### src/rtl/trigger_event_reader_if.sv
// Handshake bundle for trigger_event_reader.
// Groups the event FIFO read port, the framed 32-bit output stream and
// the status counters.
interface trigger_event_reader_if;
  logic        enable;
  logic        fifo_empty;
  logic [17:0] fifo_q;
  logic        fifo_re;
  logic [31:0] out_data;
  logic        out_valid;
  logic        out_last;
  logic        out_ready;
  logic [15:0] event_count;
  logic [7:0]  error_count;

  modport master (
    input  enable, fifo_empty, fifo_q, out_ready,
    output fifo_re, out_data, out_valid, out_last, event_count, error_count
  );

  modport slave (
    output enable, fifo_empty, fifo_q, out_ready,
    input  fifo_re, out_data, out_valid, out_last, event_count, error_count
  );
endinterface

### src/rtl/trigger_event_reader.sv
// trigger_event_reader: drains the 18-bit tagged event FIFO and emits framed
// 32-bit words (header W0/W1, packed sample pairs, trailer with sample count).
// Optional feature macro: TRIGGER_READER_TIMESTAMP_EN adds a free-running
// cycle counter whose value at header capture is sent as a third preamble word.
module trigger_event_reader #(
  parameter int unsigned MAX_EVENT_WORDS = 4096
) (
  input  logic                          clk_i,
  input  logic                          rst_i,
  trigger_event_reader_if.master        bus
);

  typedef enum logic [2:0] {
    IDLE, FETCH, CAPTURE, SEND, DRAIN_FETCH, DRAIN_CAPTURE
  } state_t;

  localparam logic [1:0]  TAG_SMP = 2'b00;
  localparam logic [1:0]  TAG_HDR = 2'b10;
  localparam logic [1:0]  TAG_TRL = 2'b11;
  localparam logic [15:0] MAX_W   = MAX_EVENT_WORDS[15:0];

  // Pending output word flags, emitted lowest index first.
  localparam int unsigned W_PAD  = 0;
  localparam int unsigned W_TRL  = 1;
  localparam int unsigned W_H0   = 2;
  localparam int unsigned W_H1   = 3;
  localparam int unsigned W_TS   = 4;
  localparam int unsigned W_PAIR = 5;

  state_t      state_q, state_d;
  logic        fifo_re_q, fifo_re_d;
  logic [31:0] out_data_q, out_data_d;
  logic        out_valid_q, out_valid_d;
  logic        out_last_q, out_last_d;
  logic [15:0] event_count_q, event_count_d;
  logic [7:0]  error_count_q, error_count_d;
  logic        in_event_q, in_event_d;
  logic        drain_q, drain_d;
  logic [15:0] sample_count_q, sample_count_d;
  logic        half_q, half_d;
  logic [15:0] low_q, low_d;
  logic [15:0] hi_q, hi_d;
  logic [15:0] hdr_q, hdr_d;
  logic [15:0] trl_hi_q, trl_hi_d;
  logic [15:0] trl_cnt_q, trl_cnt_d;
  logic [5:0]  pend_q, pend_d;
`ifdef TRIGGER_READER_TIMESTAMP_EN
  logic [31:0] cycle_q;
  logic [31:0] ts_q, ts_d;
`endif

  logic        xfer;
  logic        load;
  logic        err_inc;
  logic [1:0]  tag;
  logic [15:0] pay;

  assign xfer = out_valid_q & bus.out_ready;
  assign tag  = bus.fifo_q[17:16];
  assign pay  = bus.fifo_q[15:0];

  // Next-state, frame building and output word selection.
  always_comb begin
    state_d        = state_q;
    out_data_d     = out_data_q;
    out_valid_d    = out_valid_q;
    out_last_d     = out_last_q;
    event_count_d  = event_count_q;
    in_event_d     = in_event_q;
    drain_d        = drain_q;
    sample_count_d = sample_count_q;
    half_d         = half_q;
    low_d          = low_q;
    hi_d           = hi_q;
    hdr_d          = hdr_q;
    trl_hi_d       = trl_hi_q;
    trl_cnt_d      = trl_cnt_q;
    pend_d         = pend_q;
`ifdef TRIGGER_READER_TIMESTAMP_EN
    ts_d           = ts_q;
`endif
    load           = 1'b0;
    err_inc        = 1'b0;

    if (xfer && out_last_q) event_count_d = event_count_q + 16'd1;

    case (state_q)
      IDLE: begin
        if (drain_q) begin
          if (!bus.fifo_empty) state_d = DRAIN_FETCH;
        end else if ((bus.enable || in_event_q) && !bus.fifo_empty) begin
          state_d = FETCH;
        end
      end

      FETCH:       state_d = CAPTURE;
      DRAIN_FETCH: state_d = DRAIN_CAPTURE;

      DRAIN_CAPTURE: begin
        if (tag == TAG_TRL) begin
          drain_d = 1'b0;
          state_d = IDLE;
        end else if (!bus.fifo_empty) begin
          state_d = DRAIN_FETCH;
        end else begin
          state_d = IDLE;
        end
      end

      CAPTURE: begin
        state_d = SEND;
        load    = 1'b1;
        if (!in_event_q) begin
          if (tag == TAG_HDR) begin
            hdr_d          = pay;
            sample_count_d = '0;
            half_d         = 1'b0;
            in_event_d     = 1'b1;
            pend_d[W_H0]   = 1'b1;
            pend_d[W_H1]   = 1'b1;
`ifdef TRIGGER_READER_TIMESTAMP_EN
            pend_d[W_TS]   = 1'b1;
            ts_d           = cycle_q;
`endif
          end else begin
            err_inc = 1'b1;
            load    = 1'b0;
            state_d = IDLE;
          end
        end else begin
          case (tag)
            TAG_HDR: begin
              // Close the open frame (pad + truncated trailer, old count is
              // frozen into trl_cnt), then open the new one.
              pend_d[W_PAD]  = half_q;
              pend_d[W_TRL]  = 1'b1;
              trl_hi_d       = 16'hEEFE;
              trl_cnt_d      = sample_count_q;
              err_inc        = 1'b1;
              hdr_d          = pay;
              sample_count_d = '0;
              half_d         = 1'b0;
              pend_d[W_H0]   = 1'b1;
              pend_d[W_H1]   = 1'b1;
`ifdef TRIGGER_READER_TIMESTAMP_EN
              pend_d[W_TS]   = 1'b1;
              ts_d           = cycle_q;
`endif
            end
            TAG_SMP: begin
              if (sample_count_q >= MAX_W) begin
                pend_d[W_PAD] = half_q;
                pend_d[W_TRL] = 1'b1;
                trl_hi_d      = 16'hEEFE;
                trl_cnt_d     = sample_count_q;
                half_d        = 1'b0;
                err_inc       = 1'b1;
                in_event_d    = 1'b0;
                drain_d       = 1'b1;
              end else begin
                sample_count_d = sample_count_q + 16'd1;
                if (half_q) begin
                  hi_d           = pay;
                  half_d         = 1'b0;
                  pend_d[W_PAIR] = 1'b1;
                end else begin
                  low_d  = pay;
                  half_d = 1'b1;
                end
              end
            end
            TAG_TRL: begin
              pend_d[W_PAD] = half_q;
              pend_d[W_TRL] = 1'b1;
              trl_hi_d      = 16'hEEFF;
              trl_cnt_d     = sample_count_q;
              half_d        = 1'b0;
              in_event_d    = 1'b0;
            end
            default: err_inc = 1'b1;
          endcase
        end
      end

      SEND: begin
        if (!out_valid_q || xfer) begin
          load = 1'b1;
          if (pend_q == '0) begin
            if (drain_q) begin
              state_d = bus.fifo_empty ? IDLE : DRAIN_FETCH;
            end else if ((bus.enable || in_event_q) && !bus.fifo_empty) begin
              state_d = FETCH;
            end else begin
              state_d = IDLE;
            end
          end
        end
      end

      default: state_d = IDLE;
    endcase

    // Present the highest-priority pending word; drop valid if none remain.
    if (load) begin
      out_valid_d = 1'b1;
      out_last_d  = 1'b0;
      if (pend_d[W_PAD]) begin
        out_data_d    = {16'h0000, low_d};
        pend_d[W_PAD] = 1'b0;
      end else if (pend_d[W_TRL]) begin
        out_data_d    = {trl_hi_d, trl_cnt_d};
        out_last_d    = 1'b1;
        pend_d[W_TRL] = 1'b0;
      end else if (pend_d[W_H0]) begin
        out_data_d   = {16'hEE01, event_count_d};
        pend_d[W_H0] = 1'b0;
      end else if (pend_d[W_H1]) begin
        out_data_d   = {16'h0000, hdr_d};
        pend_d[W_H1] = 1'b0;
`ifdef TRIGGER_READER_TIMESTAMP_EN
      end else if (pend_d[W_TS]) begin
        out_data_d   = ts_d;
        pend_d[W_TS] = 1'b0;
`endif
      end else if (pend_d[W_PAIR]) begin
        out_data_d     = {hi_d, low_d};
        pend_d[W_PAIR] = 1'b0;
      end else begin
        out_valid_d = 1'b0;
      end
    end

    error_count_d = (err_inc && (error_count_q != 8'hFF)) ? error_count_q + 8'd1
                                                          : error_count_q;
    fifo_re_d     = (state_d == FETCH) || (state_d == DRAIN_FETCH);
  end

  // State and datapath registers.
  always_ff @(posedge clk_i or posedge rst_i) begin
    if (rst_i) begin
      state_q        <= IDLE;
      fifo_re_q      <= 1'b0;
      out_data_q     <= '0;
      out_valid_q    <= 1'b0;
      out_last_q     <= 1'b0;
      event_count_q  <= '0;
      error_count_q  <= '0;
      in_event_q     <= 1'b0;
      drain_q        <= 1'b0;
      sample_count_q <= '0;
      half_q         <= 1'b0;
      low_q          <= '0;
      hi_q           <= '0;
      hdr_q          <= '0;
      trl_hi_q       <= '0;
      trl_cnt_q      <= '0;
      pend_q         <= '0;
    end else begin
      state_q        <= state_d;
      fifo_re_q      <= fifo_re_d;
      out_data_q     <= out_data_d;
      out_valid_q    <= out_valid_d;
      out_last_q     <= out_last_d;
      event_count_q  <= event_count_d;
      error_count_q  <= error_count_d;
      in_event_q     <= in_event_d;
      drain_q        <= drain_d;
      sample_count_q <= sample_count_d;
      half_q         <= half_d;
      low_q          <= low_d;
      hi_q           <= hi_d;
      hdr_q          <= hdr_d;
      trl_hi_q       <= trl_hi_d;
      trl_cnt_q      <= trl_cnt_d;
      pend_q         <= pend_d;
    end
  end

`ifdef TRIGGER_READER_TIMESTAMP_EN
  // Free-running cycle counter and header-time snapshot.
  always_ff @(posedge clk_i or posedge rst_i) begin
    if (rst_i) begin
      cycle_q <= '0;
      ts_q    <= '0;
    end else begin
      cycle_q <= cycle_q + 32'd1;
      ts_q    <= ts_d;
    end
  end
`endif

  assign bus.fifo_re     = fifo_re_q;
  assign bus.out_data    = out_data_q;
  assign bus.out_valid   = out_valid_q;
  assign bus.out_last    = out_last_q;
  assign bus.event_count = event_count_q;
  assign bus.error_count = error_count_q;

endmodule
### src/flat_wrapper.sv
// flat-port wrapper written by rule: the top's interface ports become plain ports
module trigger_event_reader_flat 
#(
  parameter int unsigned MAX_EVENT_WORDS = 4096
)
  (clk_i, rst_i, bus_enable, bus_fifo_empty, bus_fifo_q, bus_out_ready, bus_fifo_re, bus_out_data, bus_out_valid, bus_out_last, bus_event_count, bus_error_count);
  trigger_event_reader_if bus_i ();
  input  logic clk_i;
  input  logic rst_i;
  input wire logic [$bits(bus_i.enable)-1:0] bus_enable;
  input wire logic [$bits(bus_i.fifo_empty)-1:0] bus_fifo_empty;
  input wire logic [$bits(bus_i.fifo_q)-1:0] bus_fifo_q;
  input wire logic [$bits(bus_i.out_ready)-1:0] bus_out_ready;
  output wire logic [$bits(bus_i.fifo_re)-1:0] bus_fifo_re;
  output wire logic [$bits(bus_i.out_data)-1:0] bus_out_data;
  output wire logic [$bits(bus_i.out_valid)-1:0] bus_out_valid;
  output wire logic [$bits(bus_i.out_last)-1:0] bus_out_last;
  output wire logic [$bits(bus_i.event_count)-1:0] bus_event_count;
  output wire logic [$bits(bus_i.error_count)-1:0] bus_error_count;
  assign bus_i.enable = bus_enable;
  assign bus_i.fifo_empty = bus_fifo_empty;
  assign bus_i.fifo_q = bus_fifo_q;
  assign bus_i.out_ready = bus_out_ready;
  assign bus_fifo_re = bus_i.fifo_re;
  assign bus_out_data = bus_i.out_data;
  assign bus_out_valid = bus_i.out_valid;
  assign bus_out_last = bus_i.out_last;
  assign bus_event_count = bus_i.event_count;
  assign bus_error_count = bus_i.error_count;
  trigger_event_reader #(.MAX_EVENT_WORDS(MAX_EVENT_WORDS)) u_core (.clk_i(clk_i), .rst_i(rst_i), .bus(bus_i));
endmodule
### config.mk
export PLATFORM = ihp-sg13g2
export DESIGN_NAME = trigger_event_reader_flat
export DESIGN_NICKNAME = d
export VERILOG_FILES = /design/src/rtl/trigger_event_reader_if.sv /design/src/rtl/trigger_event_reader.sv /design/src/flat_wrapper.sv
export SDC_FILE = /design/constraint.sdc
export NUM_CORES = 1
export LEC_CHECK = 0
export BUFFER_PORTS_ARGS = -buffer_cell sg13g2_buf_1
export CELL_PAD_IN_SITES_DETAIL_PLACEMENT = 0
export CELL_PAD_IN_SITES_GLOBAL_PLACEMENT = 1
export CORE_UTILIZATION = 48
export CTS_CLUSTER_SIZE = 8
export DETAILED_ROUTE_END_ITERATION = 7
export HOLD_SLACK_MARGIN = 0.12
export PLACE_DENSITY = 0.78
export SYNTH_ARGS = -nofsm -noshare
export SYNTH_HDL_FRONTEND = slang
export SYNTH_SLANG_ARGS = --single-unit
### constraint.sdc
create_clock -name clk_i -period 4.4 [get_ports clk_i]
set_input_delay 0.22 -clock clk_i [delete_from_list [all_inputs] [get_ports clk_i]]
set_output_delay 0.22 -clock clk_i [all_outputs]
set_load 0.005 [all_outputs]
## Word level (Yosys, flattened, before mapping)

Index checks and enable logic that the tools add are counted.

| storage, ports and cells | value |
|---|---|
| flip-flop bits (word level) | 166 |
| bits of input ports | 23 |
| output and inout bits | 59 |
| logic and storage cells | 148 |

| cells by class | value |
|---|---|
| add/subtract/negate cells | 3 |
| $lt $le $gt $ge | 1 |
| equal/unequal tests | 16 |
| multiplexer cells | 90 |
| bitwise logic cells | 1 |
| reduce and logical (&&, ||, !) cells | 20 |

Operator list:

| operator | number |
|---|---|
| two-way mux 16 bit | 22 |
| two-way mux 32 bit | 5 |
| one-hot mux 16 bit (2 select lines) | 2 |
| one-hot mux 16 bit (3 select lines) | 1 |
| two-way mux 1 bit | 36 |
| adder 16 x 1 -> 16 bit, second input constant | 2 |
| two-way mux 3 bit | 10 |
| one-hot mux 3 bit (6 select lines) | 1 |
| greater-or-equal comparator 16 x 13 -> 1 bit, second input constant | 1 |
| two-way mux 2 bit | 5 |
| one-hot mux 1 bit (2 select lines) | 5 |
| equality test 3 bit, second input constant | 3 |
| adder 8 x 1 -> 8 bit, second input constant | 1 |
| two-way mux 4 bit | 2 |
| inequality test 8 bit, second input constant | 1 |
| equality test 3 x 1 -> 1 bit, second input constant | 2 |
| equality test 3 x 2 -> 1 bit, second input constant | 2 |
| logical NOT 6 bit | 1 |
| inequality test 2 x 1 -> 1 bit, second input constant | 3 |
| inequality test 3 bit, second input constant | 2 |
| nonzero test 2 bit | 3 |
| AND reduction 5 bit | 1 |
| nonzero test 5 bit | 1 |
| equality test 2 bit, second input constant | 2 |
| other kinds (12) | 17 |

## Logic depth before layout (Yosys ltp)

| depth | value |
|---|---|
| word-level depth | 10 |
| mapped depth | 11 |
| depth with buffers taken out | 7 |

## Least setup slack after synthesis

OpenSTA, ideal clock, no wires.

| timing | value |
|---|---|
| path kind | register to register |
| start point | register u_core.sample_count_q[15] |
| end point | register u_core.out_data_q[8] (netlist: u_core.bus.out_data[8]) |
| library setup time | 0.117 ns |
| data arrival time | 1.420 ns |
| required time | 4.283 ns |
| slack | 2.863 ns |
| stages on the path, launching flop included | 11 |
| path buffers | 3 |
| period minus slack after synthesis | 1.537 ns |
| path through | dfrbpq_1 > nor4_2 > and2_1 > buf_1 > nand3_1 > buf_2 > nand3_1 > nand2_2 > buf_8 > nor4_1 > a21o_1 |

| on the way | value |
|---|---|
| longest elaborated chain between the ends | 10 |
| elaborated cells on any way between the ends | 24 |
| classes of those cells | order compare (1); mux (21); reduce/logical (2) |

Ends and longest elaborated chain:

| item | line | source |
|---|---|---|
| start, declared | trigger_event_reader.sv:39 | `logic [15:0] sample_count_q, sample_count_d;` |
| start signal, assigned | trigger_event_reader.sv:268 | `sample_count_q <= sample_count_d;` |
| greater-or-equal comparator 16 x 13 -> 1 bit * | trigger_event_reader.sv:151 | `if (sample_count_q >= MAX_W) begin` |
| two-way mux 16 bit | trigger_event_reader.sv:151 |  |
| two-way mux 16 bit | trigger_event_reader.sv:131 | `case (tag)` |
| two-way mux 16 bit | trigger_event_reader.sv:113 | `if (!in_event_q) begin` |
| two-way mux 16 bit | trigger_event_reader.sv:87 | `case (state_q)` |
| two-way mux 32 bit | trigger_event_reader.sv:225 | `end else if (pend_d[W_PAIR]) begin` |
| two-way mux 32 bit | trigger_event_reader.sv:217 | `end else if (pend_d[W_H1]) begin` |
| two-way mux 32 bit | trigger_event_reader.sv:214 | `end else if (pend_d[W_H0]) begin` |
| two-way mux 32 bit | trigger_event_reader.sv:210 | `end else if (pend_d[W_TRL]) begin` |
| two-way mux 32 bit | trigger_event_reader.sv:207 | `if (pend_d[W_PAD]) begin` |
| end signal, assigned | trigger_event_reader.sv:261 | `out_data_q <= out_data_d;` |
| end, declared | trigger_event_reader.sv:32 | `logic [31:0] out_data_q, out_data_d;` |

Every way passes the cells marked *; elsewhere a longest branch is shown, timed or not. The select of a mux whose other input is x is not followed.
A chain may end at the register's enable or synchronous reset.

## Worst setup path in the final report

| timing | value |
|---|---|
| start point | register u_core.sample_count_q[14] |
| end point | register u_core.out_data_q[28] (netlist: u_core.bus.out_data[28]) |

The elaborated chain is that of the path after synthesis.

==> impl_metrics.json <==
{
  "grt_max_degree": 17,
  "die_w_um": 206,
  "worst_ep_required_time_ns": 4.63,
  "ctsHoldBuffers": 16,
  "cpMostUsedCell": "buf_1",
  "die-area_um2": 42600,
  "path_class": "reg2reg",
  "intPower_uw": 4440,
  "post_dp_cell_area_um2": 14700,
  "clockRootBuffer": "buf_8",
  "fin_nets": 942,
  "path_cells": "nor4_2, nand2_2, a221oi_1, nand3_1, nand2_2, buf_1, buf_1, buf_1, nand2_1, o21ai_1",
  "fin_util_pct": 58.2,
  "die_h_um": 206,
  "ys_types": 32,
  "relSlewSlack_pct": 70.3,
  "portBuffers": 81,
  "area_growth_pct": 17.3,
  "fmax_mhz": 390,
  "cellLeakagePower_uw": 0.854,
  "arrival_ns": 2.80,
  "setup_tns_ns": 0,
  "postRouteAntennaNets": 0,
  "boundaryPins": 82,
  "cp_max_fo": 8,
  "yosysSeqAreaShare_pct": 57.7,
  "path_clk_slew_ns": 0.03,
  "worst_pin_slew_ns": 0.744,
  "rows": 44,
  "powerDensity_nw_per_um2": 362,
  "skew_ns": 0.0111,
  "critPathLaunchType": "register",
  "dr.first_iter.drc_count": 358,
  "grt_usage_pct": 9.07,
  "place_congestion": 0.455,
  "postCtsSetupBuffers": 0,
  "finalMaxSlewViolations": 0,
  "firstDrtPassIters": 4,
  "ys_ff_latch": 166,
  "fin_crit_ns": 2.57,
  "status": "complete, but fails checks",
  "max_cap_viol_count": 0,
  "tap_cells": 0,
  "ctsResizeCount": 0,
  "cts_tree": "built",
  "switching_power_uw": 1540,
  "rsz0062_at_grt": "no",
  "overflow": 0,
  "hp-start": "bus_fifo_q[17]",
  "antenna_found_initial": 0,
  "seq_power_share_pct": 49.2,
  "syn_nets": 777,
  "worst_path_max_delay_cell": "a221oi_1",
  "vdd_drop_max_uv": 3470,
  "stdcell_count": 923,
  "final_common_cell": "dfrbpq_1",
  "htreeDepth": 5,
  "cts_buffer_depth": 3,
  "final-hold-violation-count": 0,
  "wirelength_mm": 28.5,
  "n_antenna_cell": 0,
  "dp_cells": 852,
  "vias": 6017,
  "fin_crit_sh_pct": 58.3,
  "p_clk_share_pct": 26.4,
  "r2r_start": "u_core.sample_count_q[14]",
  "max_stage_delay_ns": 0.53,
  "core_area_um2": 28400,
  "sw_frac_of_total_pct": 25.8,
  "drc": 0,
  "numClockSinks": 166,
  "numCtsBuffers": 49,
  "start_util_pct": 49.6,
  "power_frac_comb_pct": 24.3,
  "hold_class": "in2reg",
  "drv_fanout": 1,
  "dpl.hpwl_mm": 21.8,
  "netlist_area_um2": 14100,
  "finalPower_uw": 5980,
  "yosysWarnings": 1,
  "violations": "max-fanout violations",
  "finalSetupViolCount": 0,
  "grt_pass1_wl_mm": 44.2,
  "routedWlPerCell_um": 30.9,
  "final_cell_mix": "dfrbpq_1 (166), buf_1 (151), nand2_1 (62)",
  "synth_area_per_cell_um2": 18.7,
  "vias_per_cell": 6.52,
  "drive_gt1_share_pct": 5.96,
  "cp-startpoint": "u_core.sample_count_q[14]",
  "finalInstanceArea_um2": 16500,
  "grt_pass1_vias": 6342,
  "clk_latency_ns": 0.38,
  "cp-end-kind": "register",
  "postSynthCellCount": 754
}
layout make-up:
type	count	area [um2]
clock buffers	49	1500
clock inverters	6	32.7
fillers	1455	11900
inverters	31	169
multi-input cells	504	5340
flip-flops and latches	166	8130
repair buffers	167	1360
critical path, delay by kind of cell (launching register included):
family	cells	cell delay, ns
AOI/OAI and AO/OA	2	0.58
buffers and inverters	3	0.59
DFF	1	0.19
and+or+nand+nor	5	1.07
flip-flops by register name, indices dropped and copies added, names as in the netlist:
| name | count |
|---|---|
| u_core.bus.out_data | 32 |
| u_core.bus.event_count | 16 |
| u_core.hdr_q | 16 |
| u_core.hi_q | 16 |
| u_core.low_q | 16 |
| u_core.sample_count_q | 16 |
| u_core.trl_cnt_q | 16 |
| u_core.trl_hi_q | 16 |
| u_core.bus.error_count | 8 |
| u_core.pend_q | 5 |
| u_core.state_q | 3 |
| u_core.bus.fifo_re | 1 |
| u_core.bus.out_last | 1 |
| u_core.bus.out_valid | 1 |
| u_core.drain_q | 1 |
| u_core.half_q | 1 |
| u_core.in_event_q | 1 |
cells by family (layout without fill, tap and decap cells):
logic type | Yosys count | in the layout | share of synthesized area, %
AO/OA/AOI/OAI | 138 | 138 | 9.91
XOR/XNOR | 32 | 32 | 3.30
buffers and inverters | 84 | 253 | 4.42
flip-flops | 166 | 166 | 57.7
multiplexers | 56 | 56 | 7.21
AND/OR/NAND/NOR | 278 | 278 | 17.4
stage by stage:
step,hold WS (ns),setup WS (ns)
global route,0.135,1.63
CTS,0.128,1.89
floorplan,0.256,1.15
detailed placement,0.271,1.83
finish,0.140,1.83
global placement,0.271,2.06
power by group through the flow:
| stage | Sequential, uW | Combinational (uW) | Clock [uW] |
|---|---|---|---|
| floorplan | 2910 | 1030 | 0 |
| global placement | 2950 | 1410 | 0 |
| detailed placement | 2960 | 1430 | 0 |
| CTS | 2950 | 1450 | 1580 |
| global route | 2980 | 1620 | 1650 |
| finish | 2940 | 1460 | 1580 |
cells in the mapped netlist:
cell type,instances,area share [%]
nor3_1,32,2.1
or4_1,1,0.10
nand2_2,2,0.15
a221oi_1,11,1.1
nor4_1,8,0.62
nand2b_1,34,2.2
nor2b_1,13,0.84
and2_1,16,1.0
nor4_2,2,0.31
inv_1,31,1.2
mux2_1,56,7.2
a21o_1,14,1.3
and4_1,5,0.52
or2_1,7,0.45
a21oi_1,34,2.2
dfrbpq_1,166,58
a22oi_1,19,1.5
and3_1,3,0.27
buf_4,1,0.10
nand2_1,62,3.2
nor3_2,2,0.23
buf_2,16,1.0
xor2_1,8,0.82
buf_1,34,1.8
buf_8,2,0.33
nand3b_1,5,0.45
o21ai_1,60,3.9
xnor2_1,24,2.5
nor2_1,52,2.7
nand3_1,22,1.4
or3_1,1,0.090
nand4_1,11,0.85
per-layer routing:
layer | wire length [um] | GRT usage, % | vias up | part of all wire (%)
Metal1 | - | - | 3057 | -
Metal4 | 648 | 0.0835 | 4 | 2.3
Metal5 | 55 | 0 | - | 0.19
Metal3 | 13300 | 15.1 | 122 | 47
Metal2 | 14600 | 21.8 | 2834 | 51
final timing paths:
check	slack [ns]	cells after the start	to
max reg2reg	1.83	10	u_core.bus.out_data[28]
min in group asynchronous	0.21	2	u_core.low_q[0]
max in group asynchronous	3.16	6	u_core.bus.out_data[17]
min	0.14	3	u_core.trl_hi_q[0]
max	1.83	10	u_core.bus.out_data[28]
min reg2reg	0.27	1	u_core.trl_hi_q[12]
(Power assumes the default switching activity.)
